$ cat config.mk
export PLATFORM = ihp-sg13g2
export DESIGN_NAME = i2c_cmd_sequencer
export DESIGN_NICKNAME = d
export VERILOG_FILES = /design/src/rtl/i2c_cmd_sequencer.sv
export SDC_FILE = /design/constraint.sdc
export NUM_CORES = 1
export LEC_CHECK = 0
export BUFFER_PORTS_ARGS = -buffer_cell sg13g2_buf_4
export CORE_MARGIN = 25
export CORE_UTILIZATION = 63
export DETAILED_ROUTE_END_ITERATION = 10
export GPL_TIMING_DRIVEN = 1
export PLACE_DENSITY_LB_ADDON = 0.05
export REMOVE_ABC_BUFFERS = 1
export SYNTH_ARGS = -nofsm -noshare
export SYNTH_HDL_FRONTEND = slang
export SYNTH_SLANG_ARGS = --single-unit
$ cat constraint.sdc
create_clock -name clk -period 2 [get_ports clk]
set_clock_uncertainty 0.1 [all_clocks]
set_input_delay 0.4 -clock clk [delete_from_list [all_inputs] [get_ports clk]]
set_output_delay 0.4 -clock clk [all_outputs]
set_load 0.05 [all_outputs]
$ cat src/rtl/i2c_cmd_sequencer.sv
// Command FIFO in front of an I2C master: launches queued transactions one at a
// time and detects completion by passively watching START/STOP on SCL/SDA.
module i2c_cmd_sequencer #(
    parameter int FIFO_DEPTH     = 4,
    parameter int TIMEOUT_CYCLES = 50000,
    parameter int GAP_CYCLES     = 100
) (
    input  logic                        clk,
    input  logic                        rst,
    input  logic                        cmd_valid,
    output logic                        cmd_ready,
    input  logic [6:0]                  cmd_addr,
    input  logic [7:0]                  cmd_reg,
    input  logic [7:0]                  cmd_data,
    input  logic                        cmd_rw,
    input  logic                        SCL,
    input  logic                        SDA,
    output logic [6:0]                  m_addr,
    output logic [7:0]                  m_reg_addr,
    output logic [7:0]                  m_data,
    output logic                        m_rw,
    output logic                        m_start_tx,
    input  logic [7:0]                  m_data_o,
    output logic                        rd_valid,
    output logic [7:0]                  rd_data,
    output logic                        err_timeout,
    output logic                        busy,
    output logic [$clog2(FIFO_DEPTH):0] fifo_count
);

    localparam int PW = $clog2(FIFO_DEPTH);
    localparam int CW = PW + 1;
    localparam int TW = $clog2(TIMEOUT_CYCLES + 1);
    localparam int GW = (GAP_CYCLES > 0) ? $clog2(GAP_CYCLES + 1) : 1;

    typedef struct packed {
        logic [6:0] addr;
        logic [7:0] reg_addr;
        logic [7:0] data;
        logic       rw;
    } cmd_t;

    typedef enum logic [1:0] {IDLE, LAUNCH, XFER, GAP} state_t;

    cmd_t          mem_q [FIFO_DEPTH];
    logic [PW-1:0] wr_ptr_q, wr_ptr_d, rd_ptr_q, rd_ptr_d;
    logic [CW-1:0] count_q, count_d;
    logic          push, pop;

    state_t        state_q, state_d;
    cmd_t          m_cmd_q, m_cmd_d;
    logic          m_start_tx_q, m_start_tx_d;
    logic          rd_valid_q, rd_valid_d;
    logic [7:0]    rd_data_q, rd_data_d;
    logic          err_q, err_d;
    logic [TW-1:0] tmo_q, tmo_d;
    logic [GW-1:0] gap_q, gap_d;

    logic scl_s1_q, scl_s2_q, scl_prev_q;
    logic sda_s1_q, sda_s2_q, sda_prev_q;
    logic start_det, stop_det, tmo_expire;

    assign cmd_ready = (count_q != CW'(FIFO_DEPTH));
    assign push      = cmd_valid && cmd_ready;

    // NOTE: the storage array has no reset; emptiness is defined by the pointers and count alone.
    always_ff @(posedge clk) begin
        if (push) begin
            mem_q[wr_ptr_q] <= {cmd_addr, cmd_reg, cmd_data, cmd_rw};
        end
    end

    // Synchronizers idle high so reset never looks like a bus edge.
    always_ff @(posedge clk or negedge rst) begin
        if (!rst) begin
            {scl_s1_q, scl_s2_q, scl_prev_q} <= 3'b111;
            {sda_s1_q, sda_s2_q, sda_prev_q} <= 3'b111;
        end else begin
            scl_s1_q   <= SCL;
            scl_s2_q   <= scl_s1_q;
            scl_prev_q <= scl_s2_q;
            sda_s1_q   <= SDA;
            sda_s2_q   <= sda_s1_q;
            sda_prev_q <= sda_s2_q;
        end
    end

    assign start_det  = scl_s2_q && scl_prev_q && sda_prev_q && !sda_s2_q;
    assign stop_det   = scl_s2_q && scl_prev_q && !sda_prev_q && sda_s2_q;
    assign tmo_expire = (tmo_q == TW'(TIMEOUT_CYCLES - 1));

    always_comb begin
        // NOTE: every signal gets a default first so no path through the case infers a latch.
        state_d      = state_q;
        m_cmd_d      = m_cmd_q;
        m_start_tx_d = m_start_tx_q;
        rd_valid_d   = 1'b0;
        rd_data_d    = rd_data_q;
        err_d        = 1'b0;
        tmo_d        = tmo_q;
        gap_d        = gap_q;
        pop          = 1'b0;
        case (state_q)
            IDLE: pop = (count_q != '0);
            LAUNCH: begin
                tmo_d = tmo_q + TW'(1);
                if (tmo_expire) begin
                    err_d        = 1'b1;
                    m_start_tx_d = 1'b0;
                    gap_d        = '0;
                    state_d      = GAP;
                end else if (start_det) begin
                    m_start_tx_d = 1'b0;
                    state_d      = XFER;
                end
            end
            XFER: begin
                tmo_d = tmo_q + TW'(1);
                if (stop_det) begin
                    if (m_cmd_q.rw) begin
                        rd_valid_d = 1'b1;
                        rd_data_d  = m_data_o;
                    end
                    gap_d   = '0;
                    state_d = GAP;
                end else if (tmo_expire) begin
                    err_d   = 1'b1;
                    gap_d   = '0;
                    state_d = GAP;
                end
            end
            GAP: begin
                // A queued command launches straight out of the gap, skipping IDLE.
                if (gap_q == GW'(GAP_CYCLES)) begin
                    pop     = (count_q != '0);
                    state_d = IDLE;
                end else begin
                    gap_d = gap_q + GW'(1);
                end
            end
            default: state_d = IDLE;
        endcase
        if (pop) begin
            m_cmd_d      = mem_q[rd_ptr_q];
            m_start_tx_d = 1'b1;
            tmo_d        = '0;
            state_d      = LAUNCH;
        end
    end

    always_comb begin
        wr_ptr_d = push ? wr_ptr_q + PW'(1) : wr_ptr_q;
        rd_ptr_d = pop  ? rd_ptr_q + PW'(1) : rd_ptr_q;
        count_d  = count_q + CW'(push) - CW'(pop);
    end

    // NOTE: non-blocking assignments so every flop samples pre-edge values regardless of block order.
    always_ff @(posedge clk or negedge rst) begin
        if (!rst) begin
            state_q      <= IDLE;
            m_cmd_q      <= '0;
            m_start_tx_q <= 1'b0;
            rd_valid_q   <= 1'b0;
            rd_data_q    <= '0;
            err_q        <= 1'b0;
            tmo_q        <= '0;
            gap_q        <= '0;
            wr_ptr_q     <= '0;
            rd_ptr_q     <= '0;
            count_q      <= '0;
        end else begin
            state_q      <= state_d;
            m_cmd_q      <= m_cmd_d;
            m_start_tx_q <= m_start_tx_d;
            rd_valid_q   <= rd_valid_d;
            rd_data_q    <= rd_data_d;
            err_q        <= err_d;
            tmo_q        <= tmo_d;
            gap_q        <= gap_d;
            wr_ptr_q     <= wr_ptr_d;
            rd_ptr_q     <= rd_ptr_d;
            count_q      <= count_d;
        end
    end

    assign m_addr      = m_cmd_q.addr;
    assign m_reg_addr  = m_cmd_q.reg_addr;
    assign m_data      = m_cmd_q.data;
    assign m_rw        = m_cmd_q.rw;
    assign m_start_tx  = m_start_tx_q;
    assign rd_valid    = rd_valid_q;
    assign rd_data     = rd_data_q;
    assign err_timeout = err_q;
    assign busy        = (state_q != IDLE) || (count_q != '0);
    assign fifo_count  = count_q;

endmodule

==> reports/qor.txt, run 1 <==
SYNTH
------------------------------------------------------------------------------------------
Leading post-synthesis cells by cell area                                     sg13g2_dfrbpq_1 (61%), sg13g2_mux2_1 (17%), sg13g2_mux4_1 (6.7%), sg13g2_nor2_1 (1.3%), sg13g2_xor2_1 (1.3%)
Syn Inst Count                                                                         513
Number of warnings issued by yosys                                                       1
Portion of synthesized cell area occupied by the leading cell type                   0.607
Ys flop type                                                                  sg13g2_dfrbpq_1
Largest area contributor in the netlist                                       sg13g2_dfrbpq_1
Leading cell types by count after synthesis                                   sg13g2_dfrbpq_1 (169), sg13g2_mux2_1 (126), sg13g2_nor2_1 (25), sg13g2_mux4_1 (24), sg13g2_inv_1 (13)
Cell Area, Synth                                                                 13600 µm²
Post-synthesis cell type count                                                          38
Number of register bits inferred by synthesis                                          169
Syn_area_per_cell                                                                 26.6 µm²
Portion of the post-synthesis area used by sequential elements                       0.607
Top-count cell post-synth                                                     sg13g2_dfrbpq_1

TIMING
------------------------------------------------------------------------------------------
Max Slew Vio Count                                                                       0
Setup TNS                                                                             0 ps
Slew at the pin with the worst max-slew slack                                       325 ps
Fin. Hold Viols                                                                          0
Normalized max-slew margin                                                           0.871
Setup-violating endpoint count in the final report                                       0
Final-layout worst hold slack                                                      63.4 ps
Max-fanout violation count                                                               1
RSZ-0062 raised after global routing                                                    no
Timing-limited maximum frequency                                                 0.591 GHz
Clock period minus worst slack                                                     1690 ps
Final period util                                                                    0.845

CELLS AND AREA
------------------------------------------------------------------------------------------
Multi-input logic area                                                            4750 µm²
Share of cells above drive strength 1                                                0.186
Final net count                                                                        783
Area of all sequential standard cells                                             8280 µm²
# diodes                                                                                 0
Number of fill cells                                                                   736
Signed area change from the synthesized netlist to the final layout                  23.2%
Core Util, Final                                                                     0.799

SETUP PATH
------------------------------------------------------------------------------------------
Worst setup path category                                                       reg -> out
Kind of cell with the highest combined delay on the critical path             simple AND/OR/NAND/NOR gates
Setup crit start                                                              fifo_count[0]
Largest fanout on the critical path                                                      8
Largest incremental delay on the critical path                                      290 ps
CP endpoint kind                                                                output pin
Total buffers and inverters traversed by the critical path                               1
Number of cell instances on the worst register-to-register path                          8
Worst flop-to-flop path endpoint                                                  tmo_q[3]
Category of the worst setup path launch point                                    flip-flop
Critical-path cell with the highest stage delay                               sg13g2_nor3_1
Critical Path RT                                                                   1500 ps
Data arrival time of the critical path                                             1190 ps
Startpoint of the most critical register-to-register path                         gap_q[0]
Cell-by-cell listing of the critical path                                     nor3_1 > nand2_1 > buf_4
Flop-to-flop setup slack                                                            360 ps

CLOCK NETWORK
------------------------------------------------------------------------------------------
Total clock buffers created by CTS                                                      49
Maximum clock path buffer count                                                          3
Number of levels in the clock H-tree                                                     5
Clock edge transition at the registers on the reported setup and hold paths          30 ps
Number of setup buffers added after CTS                                                  0
Cell chosen for the clock root                                                sg13g2_buf_8
Post-CTS Resized                                                                         0
Count of clock tree sinks                                                              169
Cts hold-fix bufs                                                                        0
CTS tree                                                                             built
Clock latency on the worst-skew pair                                                370 ps

ROUTE
------------------------------------------------------------------------------------------
Antenna violation net count after detailed routing                                       0
Total iterations of the first detailed-routing run                                       5
Post-route Metal2 wirelength                                                      12700 µm
Routed WL per cell                                                                 29.6 µm
Routed Wire Length                                                                22300 µm
First-iteration detailed-routing DRC count                                             279
Wire length on Metal3                                                              9110 µm
Number of vias per cell after detailed routing                                        6.03
Total via count after detailed routing                                                4540
Remaining DRCs                                                                           0
Metal4 wirelength from detailed routing                                             489 µm

DIE
------------------------------------------------------------------------------------------
Std cell rows                                                                           38
Die boundary height                                                                 197 µm
Die area                                                                         38900 µm²
Count of boundary I/O pins                                                              77
Core Box Area                                                                    21000 µm²
Initial core utilization                                                             0.648
Well tap count                                                                           0
Chip Width                                                                          197 µm

PLACED DESIGN
------------------------------------------------------------------------------------------
HPWL after detailed placement                                                     16200 µm
Quantity of I/O buffers inserted on ports                                               76
Gp weighted congestion                                                               0.511

WORST HOLD PATH
------------------------------------------------------------------------------------------
Beginning of the worst hold path                                                       SCL
Worst hold stages                                                                        2
Hold worst-path end                                                               scl_s1_q
Kind of path behind the tightest hold check                                      in -> reg

GLOBAL ROUTE
------------------------------------------------------------------------------------------
Wire length of the first global-routing pass                                      35000 µm
Gr ovfl total                                                                            0
Combined global-route utilization of all metal layers                               0.0785
Vias in the first global route                                                        4942
Initial antenna violation count                                                          0
Pin count of the biggest net entering global routing                                    17

RUN STATUS
------------------------------------------------------------------------------------------
Result of the run                                                             complete, but fails checks
Violations in the final reports                                               max-fanout violations

FLOW RUN
------------------------------------------------------------------------------------------
Max-cap violations                                                                       0

POWER
------------------------------------------------------------------------------------------
Peak supply drop                                                                  14000 µV
Leakage power of the design                                                         411 nW
Power per standard cell area                                                    843 nW/µm²
Final Total Pwr                                                                   0.0142 W

layout make-up:
type / instances / area share
Sequential cell: 169 / 0.493
Clock buffer: 49 / 0.0896
Tie cell: 96 / 0.0415
Inverter: 13 / 0.00421
Timing Repair Buffer: 123 / 0.0862
Clock inverter: 9 / 0.00292
Multi-Input combinational cell: 294 / 0.283
how the worst max path moves through the flow:
| stage | end | slack (ps) | depth (start not counted) |
|---|---|---|---|
| after floorplan | mem_q[2][0] | 70 | 4 |
| after global placement | mem_q[2][14] | 420 | 6 |
| after detailed placement | mem_q[2][19] | 380 | 6 |
| after CTS | busy | 280 | 3 |
| after global routing | busy | 200 | 3 |
| final | busy | 310 | 3 |
cells in the final DEF (no fill, tap or decap), types with 4 or more instances in the layout:
master           count
sg13g2_a21o_1        8
sg13g2_a21oi_1       8
sg13g2_and2_1        4
sg13g2_buf_1        45
sg13g2_buf_16       16
sg13g2_buf_4        76
sg13g2_buf_8        33
sg13g2_dfrbpq_1    169
sg13g2_inv_1        22
sg13g2_mux2_1      126
sg13g2_mux4_1       24
sg13g2_nand2_1      12
sg13g2_nand2b_1      5
sg13g2_nand3_1      10
sg13g2_nand4_1       8
sg13g2_nor2_1       25
sg13g2_nor3_1        5
sg13g2_o21ai_1       6
sg13g2_tiehi        96
sg13g2_xnor2_1      10
sg13g2_xor2_1       12
report_power, final:
group	switching (W)	internal (W)
Combinational	0.00154	0.00196
Sequential	0.000629	0.00656
Clock	0.00109	0.00238
registers in the layout, summed over array words and instances (netlist names), 2 cells and up:
register / flops
mem_q: 96
tmo_q: 16
m_data: 8
m_reg_addr: 8
rd_data: 8
gap_q: 7
m_addr: 7
fifo_count: 3
rd_ptr_q: 2
state_q: 2
wr_ptr_q: 2
layer usage:
metal	vias up	share of wire	GRT usage
Metal2	2068	0.57	0.207
Metal3	92	0.41	0.116
Metal4	4	0.022	0.000909
Metal1	2376	-	-
Metal5	-	0.00013	0
per-stage QoR:
step           worst slack [ps]  area (µm²)  std cells
2_1_floorplan              73.3       13800        572
4_1_cts                     285       16800        753
3_3_place_gp                423       15200        695
5_1_grt                     203       16800        753
3_5_place_dp                382       15200        695
6_report                    309       16800        753
cell families after synthesis:
logic type	count (synthesis)	share of synthesized area
simple gates	91	0.0629
buf+inv	49	0.0443
mux	153	0.239
other cells	1	0.000532
compound gates	28	0.0226
flops	169	0.607
xor+xnor	22	0.0234
No activity file was read; power rests on OpenSTA's default activity.
==> run 2, diff against run 1 <==
ABC_AREA = 1   (was default)
CORE_UTILIZATION = 53   (was 63)
clock period = 1.5 ns   (was 2 ns; I/O delays follow)
==> run 2 against run 1 <==
  * The run still ends with max-fanout violations unresolved
  * Final cell count up 43%
  * Clock power rose by 33%
  * Critical path depth is 2 higher
  * Flip-flop and latch count stayed put
  * Highest routed layer unchanged
  * Non-clock buffer count grew 49
  * Largest power group unchanged
  * Sequential power grew 30%
  * First-iteration DRC count is 5.4% lower
  * Global-route usage is 0.30 points lower
  * Critical endpoint unchanged
==> reports/qor.txt, run 2 <==
GLOBAL ROUTE
------------------------------------------------------------------------------------------
Combined global-route utilization of all metal layers                               0.0755   -0.00299
Pin count of the biggest net entering global routing                                    17   unchanged
Wire length of the first global-routing pass                                      39700 µm   +13%
Initial antenna violation count                                                          0   unchanged
Gr ovfl total                                                                            0   unchanged
Vias in the first global route                                                        6181   +25%

PLACED DESIGN
------------------------------------------------------------------------------------------
Quantity of I/O buffers inserted on ports                                               76   unchanged
Gp weighted congestion                                                               0.544   +6.5%
HPWL after detailed placement                                                     18900 µm   +17%

DIE
------------------------------------------------------------------------------------------
Core Box Area                                                                    25400 µm²   +21%
Die area                                                                         44300 µm²   +14%
Std cell rows                                                                           42   +11%
Initial core utilization                                                             0.538   -0.111
Die boundary height                                                                 210 µm   +6.8%
Chip Width                                                                          210 µm   +6.8%
Well tap count                                                                           0   unchanged
Count of boundary I/O pins                                                              77   unchanged

WORST HOLD PATH
------------------------------------------------------------------------------------------
Kind of path behind the tightest hold check                                      in -> reg
Beginning of the worst hold path                                               m_data_o[1]
Worst hold stages                                                                        2   unchanged

SYNTH
------------------------------------------------------------------------------------------
Portion of synthesized cell area occupied by the leading cell type                   0.606   -0.000649
Leading cell types by count after synthesis                                   sg13g2_o21ai_1 (177), sg13g2_dfrbpq_1 (169), sg13g2_nand2_1 (133), sg13g2_inv_1 (84), sg13g2_nor2_1 (54)
Number of register bits inferred by synthesis                                          169   unchanged
Top-count cell post-synth                                                     sg13g2_o21ai_1
Syn_area_per_cell                                                                 17.2 µm²   -35%
Area share of xor/xnor cells in the synthesized design                             0.00957   -0.0138
Simple logic cell fraction of the synthesized area                                   0.136   +0.0729
Post-synthesis cell type count                                                          28   -26%
Largest area contributor in the netlist                                       sg13g2_dfrbpq_1
Syn Inst Count                                                                         795   +55%
Ys flop type                                                                  sg13g2_dfrbpq_1
Number of warnings issued by yosys                                                       1   unchanged
Leading post-synthesis cells by cell area                                     sg13g2_dfrbpq_1 (61%), sg13g2_o21ai_1 (12%), sg13g2_nand2_1 (7.1%), sg13g2_mux2_1 (4.1%), sg13g2_inv_1 (3.3%)
Cell Area, Synth                                                                 13700 µm²   +0.11%
Portion of the post-synthesis area used by sequential elements                       0.606   -0.000649
Mux contribution to synthesized area                                                0.0412   -0.198
Combinational family with the most area after synthesis                       compound AO/OA/AOI/OAI gates
Compound-cell area share of the yosys netlist                                        0.145   +0.122

TIMING
------------------------------------------------------------------------------------------
Max-fanout violation count                                                               1   unchanged
Slew at the pin with the worst max-slew slack                                       273 ps   -52.0 ps
Normalized max-slew margin                                                           0.891   +0.0207
Final period util                                                                    0.936
Fin. Hold Viols                                                                          0   unchanged
Clock period minus worst slack                                                     1400 ps
RSZ-0062 raised after global routing                                                   yes
Setup-violating endpoint count in the final report                                       0   unchanged
Max Slew Vio Count                                                                       0   unchanged
Timing-limited maximum frequency                                                 0.712 GHz
Final-layout worst hold slack                                                      28.5 ps   -34.9 ps

SETUP PATH
------------------------------------------------------------------------------------------
Setup crit start                                                              fifo_count[1]
Cell-by-cell listing of the critical path                                     nor3_1 > inv_1 > nor2_1 > inv_2 > buf_8
CP endpoint kind                                                                output pin
Critical Path RT                                                                   1100 ps   -400 ps
Data arrival time of the critical path                                             1000 ps   -190 ps
Category of the worst setup path launch point                                    flip-flop
Total buffers and inverters traversed by the critical path                               3   +2
Largest fanout on the critical path                                                      5   -3
Worst setup path category                                                       reg -> out
Number of cell instances on the worst register-to-register path                          8   unchanged
Crit path depth                                                                          5   +2
Largest incremental delay on the critical path                                      200 ps   -90 ps
Kind of cell with the highest combined delay on the critical path             buffers and inverters
Startpoint of the most critical register-to-register path                         tmo_q[0]
Critical-path cell with the highest stage delay                               sg13g2_dfrbpq_2

FLOW RUN
------------------------------------------------------------------------------------------
Max-cap violations                                                                       0   unchanged

CELLS AND AREA
------------------------------------------------------------------------------------------
Number of flip-flops under the largest register name                                    96   unchanged
# diodes                                                                                 0   unchanged
Final net count                                                                       1104   +41%
Register name with the most flops                                                    mem_q
Most common cell after layout, fill and taps aside                            sg13g2_o21ai_1
Share of cells above drive strength 1                                                0.155   -0.0314
Signed area change from the synthesized netlist to the final layout                  27.9%
Largest registers ranked by flip-flop count                                   mem_q x96, tmo_q x16
Leading cell types in the layout, fill and taps excluded                      sg13g2_o21ai_1 (177), sg13g2_dfrbpq_1 (168), sg13g2_nand2_1 (130)

CLOCK NETWORK
------------------------------------------------------------------------------------------
CTS tree                                                                             built
Clock latency on the worst-skew pair                                                370 ps   about the same
Total clock buffers created by CTS                                                      49   unchanged
Maximum clock path buffer count                                                          3   unchanged
Count of clock tree sinks                                                              169   unchanged
Cell chosen for the clock root                                                sg13g2_buf_8
Number of levels in the clock H-tree                                                     5   unchanged
Clock edge transition at the registers on the reported setup and hold paths          30 ps   about the same

ROUTE
------------------------------------------------------------------------------------------
First-iteration detailed-routing DRC count                                             264   -5.4%
Wire length on Metal3                                                             11100 µm   +22%
Total iterations of the first detailed-routing run                                       6   +1
Metal4 wirelength from detailed routing                                             474 µm   -3.1%
Routed WL per cell                                                                 23.1 µm   -22%
Antenna violation net count after detailed routing                                       0   unchanged
Post-route Metal2 wirelength                                                      13200 µm   +4.0%
Total via count after detailed routing                                                5975   +32%
Routed Wire Length                                                                24800 µm   +11%
Number of vias per cell after detailed routing                                        5.56   -7.7%
Remaining DRCs                                                                           0   unchanged

POWER
------------------------------------------------------------------------------------------
Peak supply drop                                                                  34200 µV   +140%
Final Total Pwr                                                                   0.0192 W   +36%
Power per standard cell area                                                   1100 nW/µm²   +30%
Leakage power of the design                                                         627 nW   +52%

RUN STATUS
------------------------------------------------------------------------------------------
Violations in the final reports                                               max-fanout violations
Result of the run                                                             complete, but fails checks

-- run 2: changes by cell type after synthesis, sizes merged, moves of 4 or more --
cell and delta:
nand3 +5, nor2 +28, a21o -7, nand4 -4
nor3 +10, xor2 -10, nand2 +124, a21oi +28
mux4 -24, o21ai +171, nand2b -5, inv +73
mux2 -98, buf +10
-- run 2: final cells by class --
type,count,area [µm²]
clock buffer,49,1500
tie,96,697
fill,1181,7910
timing repair buffer,172,1910
inverter,86,481
sequential,169,8280
multi-input combinational,493,4540
clock inverter,9,49.0
-- run 2: kinds of logic (layout without fill, tap and decap cells) --
kind of cell | after synthesis | count (layout)
xor+xnor | 9 | 9
simple gates | 237 | 237
mux | 31 | 31
other cells | 1 | 96
buf+inv | 132 | 316
compound gates | 216 | 216
flops | 169 | 169
-- run 2: path summary, 6_finish.rpt --
kind                                 endpoint  slack [ps]
max in group asynchronous         wr_ptr_q[1]         850
min in group asynchronous       m_reg_addr[2]          50
worst max register to register      tmo_q[14]         100
worst min register to register       scl_s2_q          90
worst max-delay path                     busy         100
worst min-delay path               rd_data[1]          30
-- run 2: through the flow --
stage               setup WS, ps  utilization  std cells  area, µm²  setup TNS (ps)
floorplan                   -848            -        844      14000          -96330
global placement            87.0        0.621       1006      15800               0
detailed placement          18.9        0.621       1006      15800               0
CTS                        0.748        0.684       1066      17300               0
global route               -35.5        0.688       1074      17500            -140
finish                      96.4        0.688       1074      17500               0
-- run 2: per-layer routing --
metal	vias up	track usage	part of all wire
Metal2	2663	0.185	0.53
Metal5	-	0	0.000081
Metal1	3197	-	-
Metal4	4	0	0.019
Metal3	111	0.123	0.45
-- run 2: what timing repair did --
item | in CTS | in global routing
setup buffers | 0 | 7
hold buffers | 2 | 1
hold endpoints to repair | 2 | 1
setup endpoints to repair | 0 | 86
gates resized for setup | 0 | 14
-- run 2: worst reg2reg max path: stages (launching register included) --
cell	delay [ps]
sg13g2_dfrbpq_1	200
sg13g2_nand3_1	170
sg13g2_nor3_2	130
sg13g2_nand4_1	200
sg13g2_nor3_2	170
sg13g2_inv_2	60
sg13g2_nor2_2	100
sg13g2_nand2_2	90
sg13g2_a21oi_2	70
-- run 2: power by group --
part           internal, W  total, W  switching, W
combinational      0.00207   0.00523       0.00315
clock              0.00318   0.00462       0.00144
sequential         0.00866   0.00934      0.000682
==> run 3, diff against run 2 <==
--- a/config.mk
+++ b/config.mk
@@ -13,4 +13,5 @@
 export GPL_TIMING_DRIVEN = 1
-export PLACE_DENSITY_LB_ADDON = 0.05
+export PLACE_DENSITY_LB_ADDON = 0.08
 export REMOVE_ABC_BUFFERS = 1
+export SKIP_CTS_REPAIR_TIMING = 1
 export SYNTH_ARGS = -nofsm -noshare
==> constraint.sdc (replaced) <==
create_clock -name clk -period 1.5 [get_ports clk]
set_clock_uncertainty 0.1 [all_clocks]
set_input_delay 0.075 -clock clk [delete_from_list [all_inputs] [get_ports clk]]
set_output_delay 0.075 -clock clk [all_outputs]
set_load 0.05 [all_outputs]
==> run 3 against run 2 <==
  * Largest power group unchanged
  * The run still ends with max-fanout violations unresolved
  * Power is 1.0% higher
  * Flip-flop and latch count did not move
  * Utilization up 2.4 points
  * Worst hold slack better by 65 ps
  * Critical endpoint is now tmo_q[14]
  * Final area up 3.5%
==> reports/qor.txt, run 3 (synthesis gave the netlist of run 2 again) <==
ROUTE
------------------------------------------------------------------------------------------
Routed Wire Length                                                                25100 µm   +1.1%
Total iterations of the first detailed-routing run                                       5   -1
Antenna violation net count after detailed routing                                       0   unchanged
Remaining DRCs                                                                           0   unchanged
Number of vias per cell after detailed routing                                        5.58   +0.25%
Routed WL per cell                                                                 22.6 µm   -2.2%
Total via count after detailed routing                                                6191   +3.6%
First-iteration detailed-routing DRC count                                             393   +49%

POWER
------------------------------------------------------------------------------------------
Power per standard cell area                                                   1070 nW/µm²   -2.4%
Final Total Pwr                                                                   0.0194 W   +1.0%
Peak supply drop                                                                  29100 µV   -15%
Leakage power of the design                                                         593 nW   -5.3%

DIE
------------------------------------------------------------------------------------------
Std cell rows                                                                           42   unchanged
Core Box Area                                                                    25400 µm²   unchanged
Well tap count                                                                           0   unchanged
Count of boundary I/O pins                                                              77   unchanged
Chip Width                                                                          210 µm   unchanged
Die area                                                                         44300 µm²   unchanged
Initial core utilization                                                             0.538   unchanged
Die boundary height                                                                 210 µm   unchanged

TIMING
------------------------------------------------------------------------------------------
Clock period minus worst slack                                                     1430 ps   +25.8 ps
Setup TNS                                                                             0 ps   unchanged
Setup ws final                                                                     70.5 ps   -25.8 ps
Setup-violating endpoint count in the final report                                       0   unchanged
Final period util                                                                    0.953   +0.0172
Timing-limited maximum frequency                                                 0.700 GHz   -1.8%
Final-layout worst hold slack                                                      93.4 ps   +64.9 ps
Max Slew Vio Count                                                                       0   unchanged
Max-fanout violation count                                                               1   unchanged
Normalized max-slew margin                                                           0.904   +0.0126
Fin. Hold Viols                                                                          0   unchanged
Slew at the pin with the worst max-slew slack                                       241 ps   -31.5 ps

SETUP PATH
------------------------------------------------------------------------------------------
Largest fanout on the critical path                                                      5   unchanged
Data arrival time of the critical path                                             1580 ps   +580 ps
Worst setup path category                                                       reg -> reg
Startpoint of the most critical register-to-register path                       state_q[1]
Largest incremental delay on the critical path                                      220 ps   +20 ps
Number of cell instances on the worst register-to-register path                         10   +2
Critical Path RT                                                                   1650 ps   +550 ps
Total buffers and inverters traversed by the critical path                               3   unchanged
Cell-by-cell listing of the critical path                                     inv_4 > nand2_1 > nand2_2 > nand4_1 > buf_2 > nor3_2 > inv_2 > nor2_2 > nand2_2 > a21oi_2
Crit path depth                                                                         10   +5
Flop-to-flop setup slack                                                             70 ps   -30 ps
Kind of cell with the highest combined delay on the critical path             simple AND/OR/NAND/NOR gates
CP endpoint kind                                                                 flip-flop
Cell type with the highest occurrence count on the critical path              sg13g2_nand2_2
Critical-path cell with the highest stage delay                               sg13g2_dfrbpq_1
Category of the worst setup path launch point                                    flip-flop
Worst flop-to-flop path endpoint                                                 tmo_q[14]

CELLS AND AREA
------------------------------------------------------------------------------------------
Number of flip-flops under the largest register name                                    96   unchanged
Register name with the most flops                                                    mem_q
# diodes                                                                                 0   unchanged
Leading cell types in the layout, fill and taps excluded                      sg13g2_o21ai_1 (177), sg13g2_dfrbpq_1 (169), sg13g2_nand2_1 (129)
Most common cell after layout, fill and taps aside                            sg13g2_o21ai_1
Signed area change from the synthesized netlist to the final layout                  32.4%
Number of fill cells                                                                  1166   -1.3%
Area of all sequential standard cells                                             8280 µm²   about the same
Cell area after layout                                                           18100 µm²   +3.5%
Final net count                                                                       1140   +3.3%
Share of cells above drive strength 1                                                0.157   +0.00219
Largest registers ranked by flip-flop count                                   mem_q x96, tmo_q x16
Multi-input logic area                                                            4550 µm²   +0.20%

WORST HOLD PATH
------------------------------------------------------------------------------------------
Hold worst-path end                                                               scl_s2_q
Kind of path behind the tightest hold check                                     reg -> reg
Beginning of the worst hold path                                                  scl_s1_q
Worst hold stages                                                                        0   -2

GLOBAL ROUTE
------------------------------------------------------------------------------------------
Routing usage on Metal3                                                              0.115   -0.00816
Wire length of the first global-routing pass                                      40000 µm   +0.56%
Metal4 routing resource usage after global routing                                       0   unchanged
Metal2 Use GR                                                                        0.196   +0.0110
Combined global-route utilization of all metal layers                               0.0756   +0.000130
Vias in the first global route                                                        6300   +1.9%
Gr ovfl total                                                                            0   unchanged
Routing layer with the top usage in global route                                    Metal2
Pin count of the biggest net entering global routing                                    17   unchanged
Initial antenna violation count                                                          0   unchanged

RUN STATUS
------------------------------------------------------------------------------------------
Violations in the final reports                                               max-fanout violations
Result of the run                                                             complete, but fails checks

CLOCK NETWORK
------------------------------------------------------------------------------------------
Clock latency on the worst-skew pair                                                370 ps   about the same
Number of levels in the clock H-tree                                                     5   unchanged
Clock edge transition at the registers on the reported setup and hold paths          30 ps   about the same
Count of clock tree sinks                                                              169   unchanged
CTS tree                                                                             built
Cell chosen for the clock root                                                sg13g2_buf_8
Total clock buffers created by CTS                                                      49   unchanged
Maximum clock path buffer count                                                          3   unchanged

PLACED DESIGN
------------------------------------------------------------------------------------------
HPWL after detailed placement                                                     18500 µm   -2.2%
Quantity of I/O buffers inserted on ports                                               76   unchanged
Gp weighted congestion                                                               0.523   -3.9%
DP Worst Slack                                                                     5.32 ps   -13.6 ps
Cell Area, Placed                                                                15800 µm²   +0.37%

FLOW RUN
------------------------------------------------------------------------------------------
Max-cap violations                                                                       0   unchanged

-- run 3: changes by cell type in the layout (fill, tap and decap cells not counted), moves of 3 or more --
cell	previous run	this run
sg13g2_dlygate4sd3_1	3	36
sg13g2_buf_1	74	66
sg13g2_buf_2	14	20
sg13g2_buf_4	79	83
sg13g2_inv_1	90	93
sg13g2_inv_2	4	1
-- run 3: layout make-up --
class                           count  area share
Sequential cell                   169       0.458
Multi-Input combinational cell    493       0.252
Timing Repair Buffer              208       0.140
Clock buffer                       49      0.0832
Tie cell                           96      0.0385
Inverter                           86      0.0263
Clock inverter                      9     0.00271
-- run 3: where the power goes --
part / total [W] / switching [W] / internal (W)
logic: 0.00541 / 0.00319 / 0.00222
clock network: 0.00465 / 0.00147 / 0.00318
registers: 0.00933 / 0.000671 / 0.00866
total: 0.0194 / 0.00533 / 0.0141
-- run 3: how the worst max path moves through the flow --
| stage | from | end | slack, ps |
|---|---|---|---|
| detailed placement | tmo_q[0] | tmo_q[14] | 5 |
| CTS | tmo_q[0] | tmo_q[14] | 6 |
| global route | fifo_count[0] | mem_q[0][11] | -30 |
| global placement | gap_q[0] | m_data[7] | 30 |
| finish | state_q[1] | tmo_q[14] | 70 |
| floorplan | fifo_count[1] | mem_q[1][0] | -850 |
-- run 3: per-layer routing --
layer   routed length (µm)  vias to the layer above
Metal5                   0                        -
Metal4                 673                        0
Metal3               10300                      126
Metal2               14100                     2806
Metal1                   -                     3259
-- run 3: metrics by stage --
stage | utilization | cells
floorplan | - | 844
global placement | 0.623 | 1006
detailed placement | 0.623 | 1006
CTS | 0.685 | 1064
global route | 0.712 | 1110
finish | 0.712 | 1110
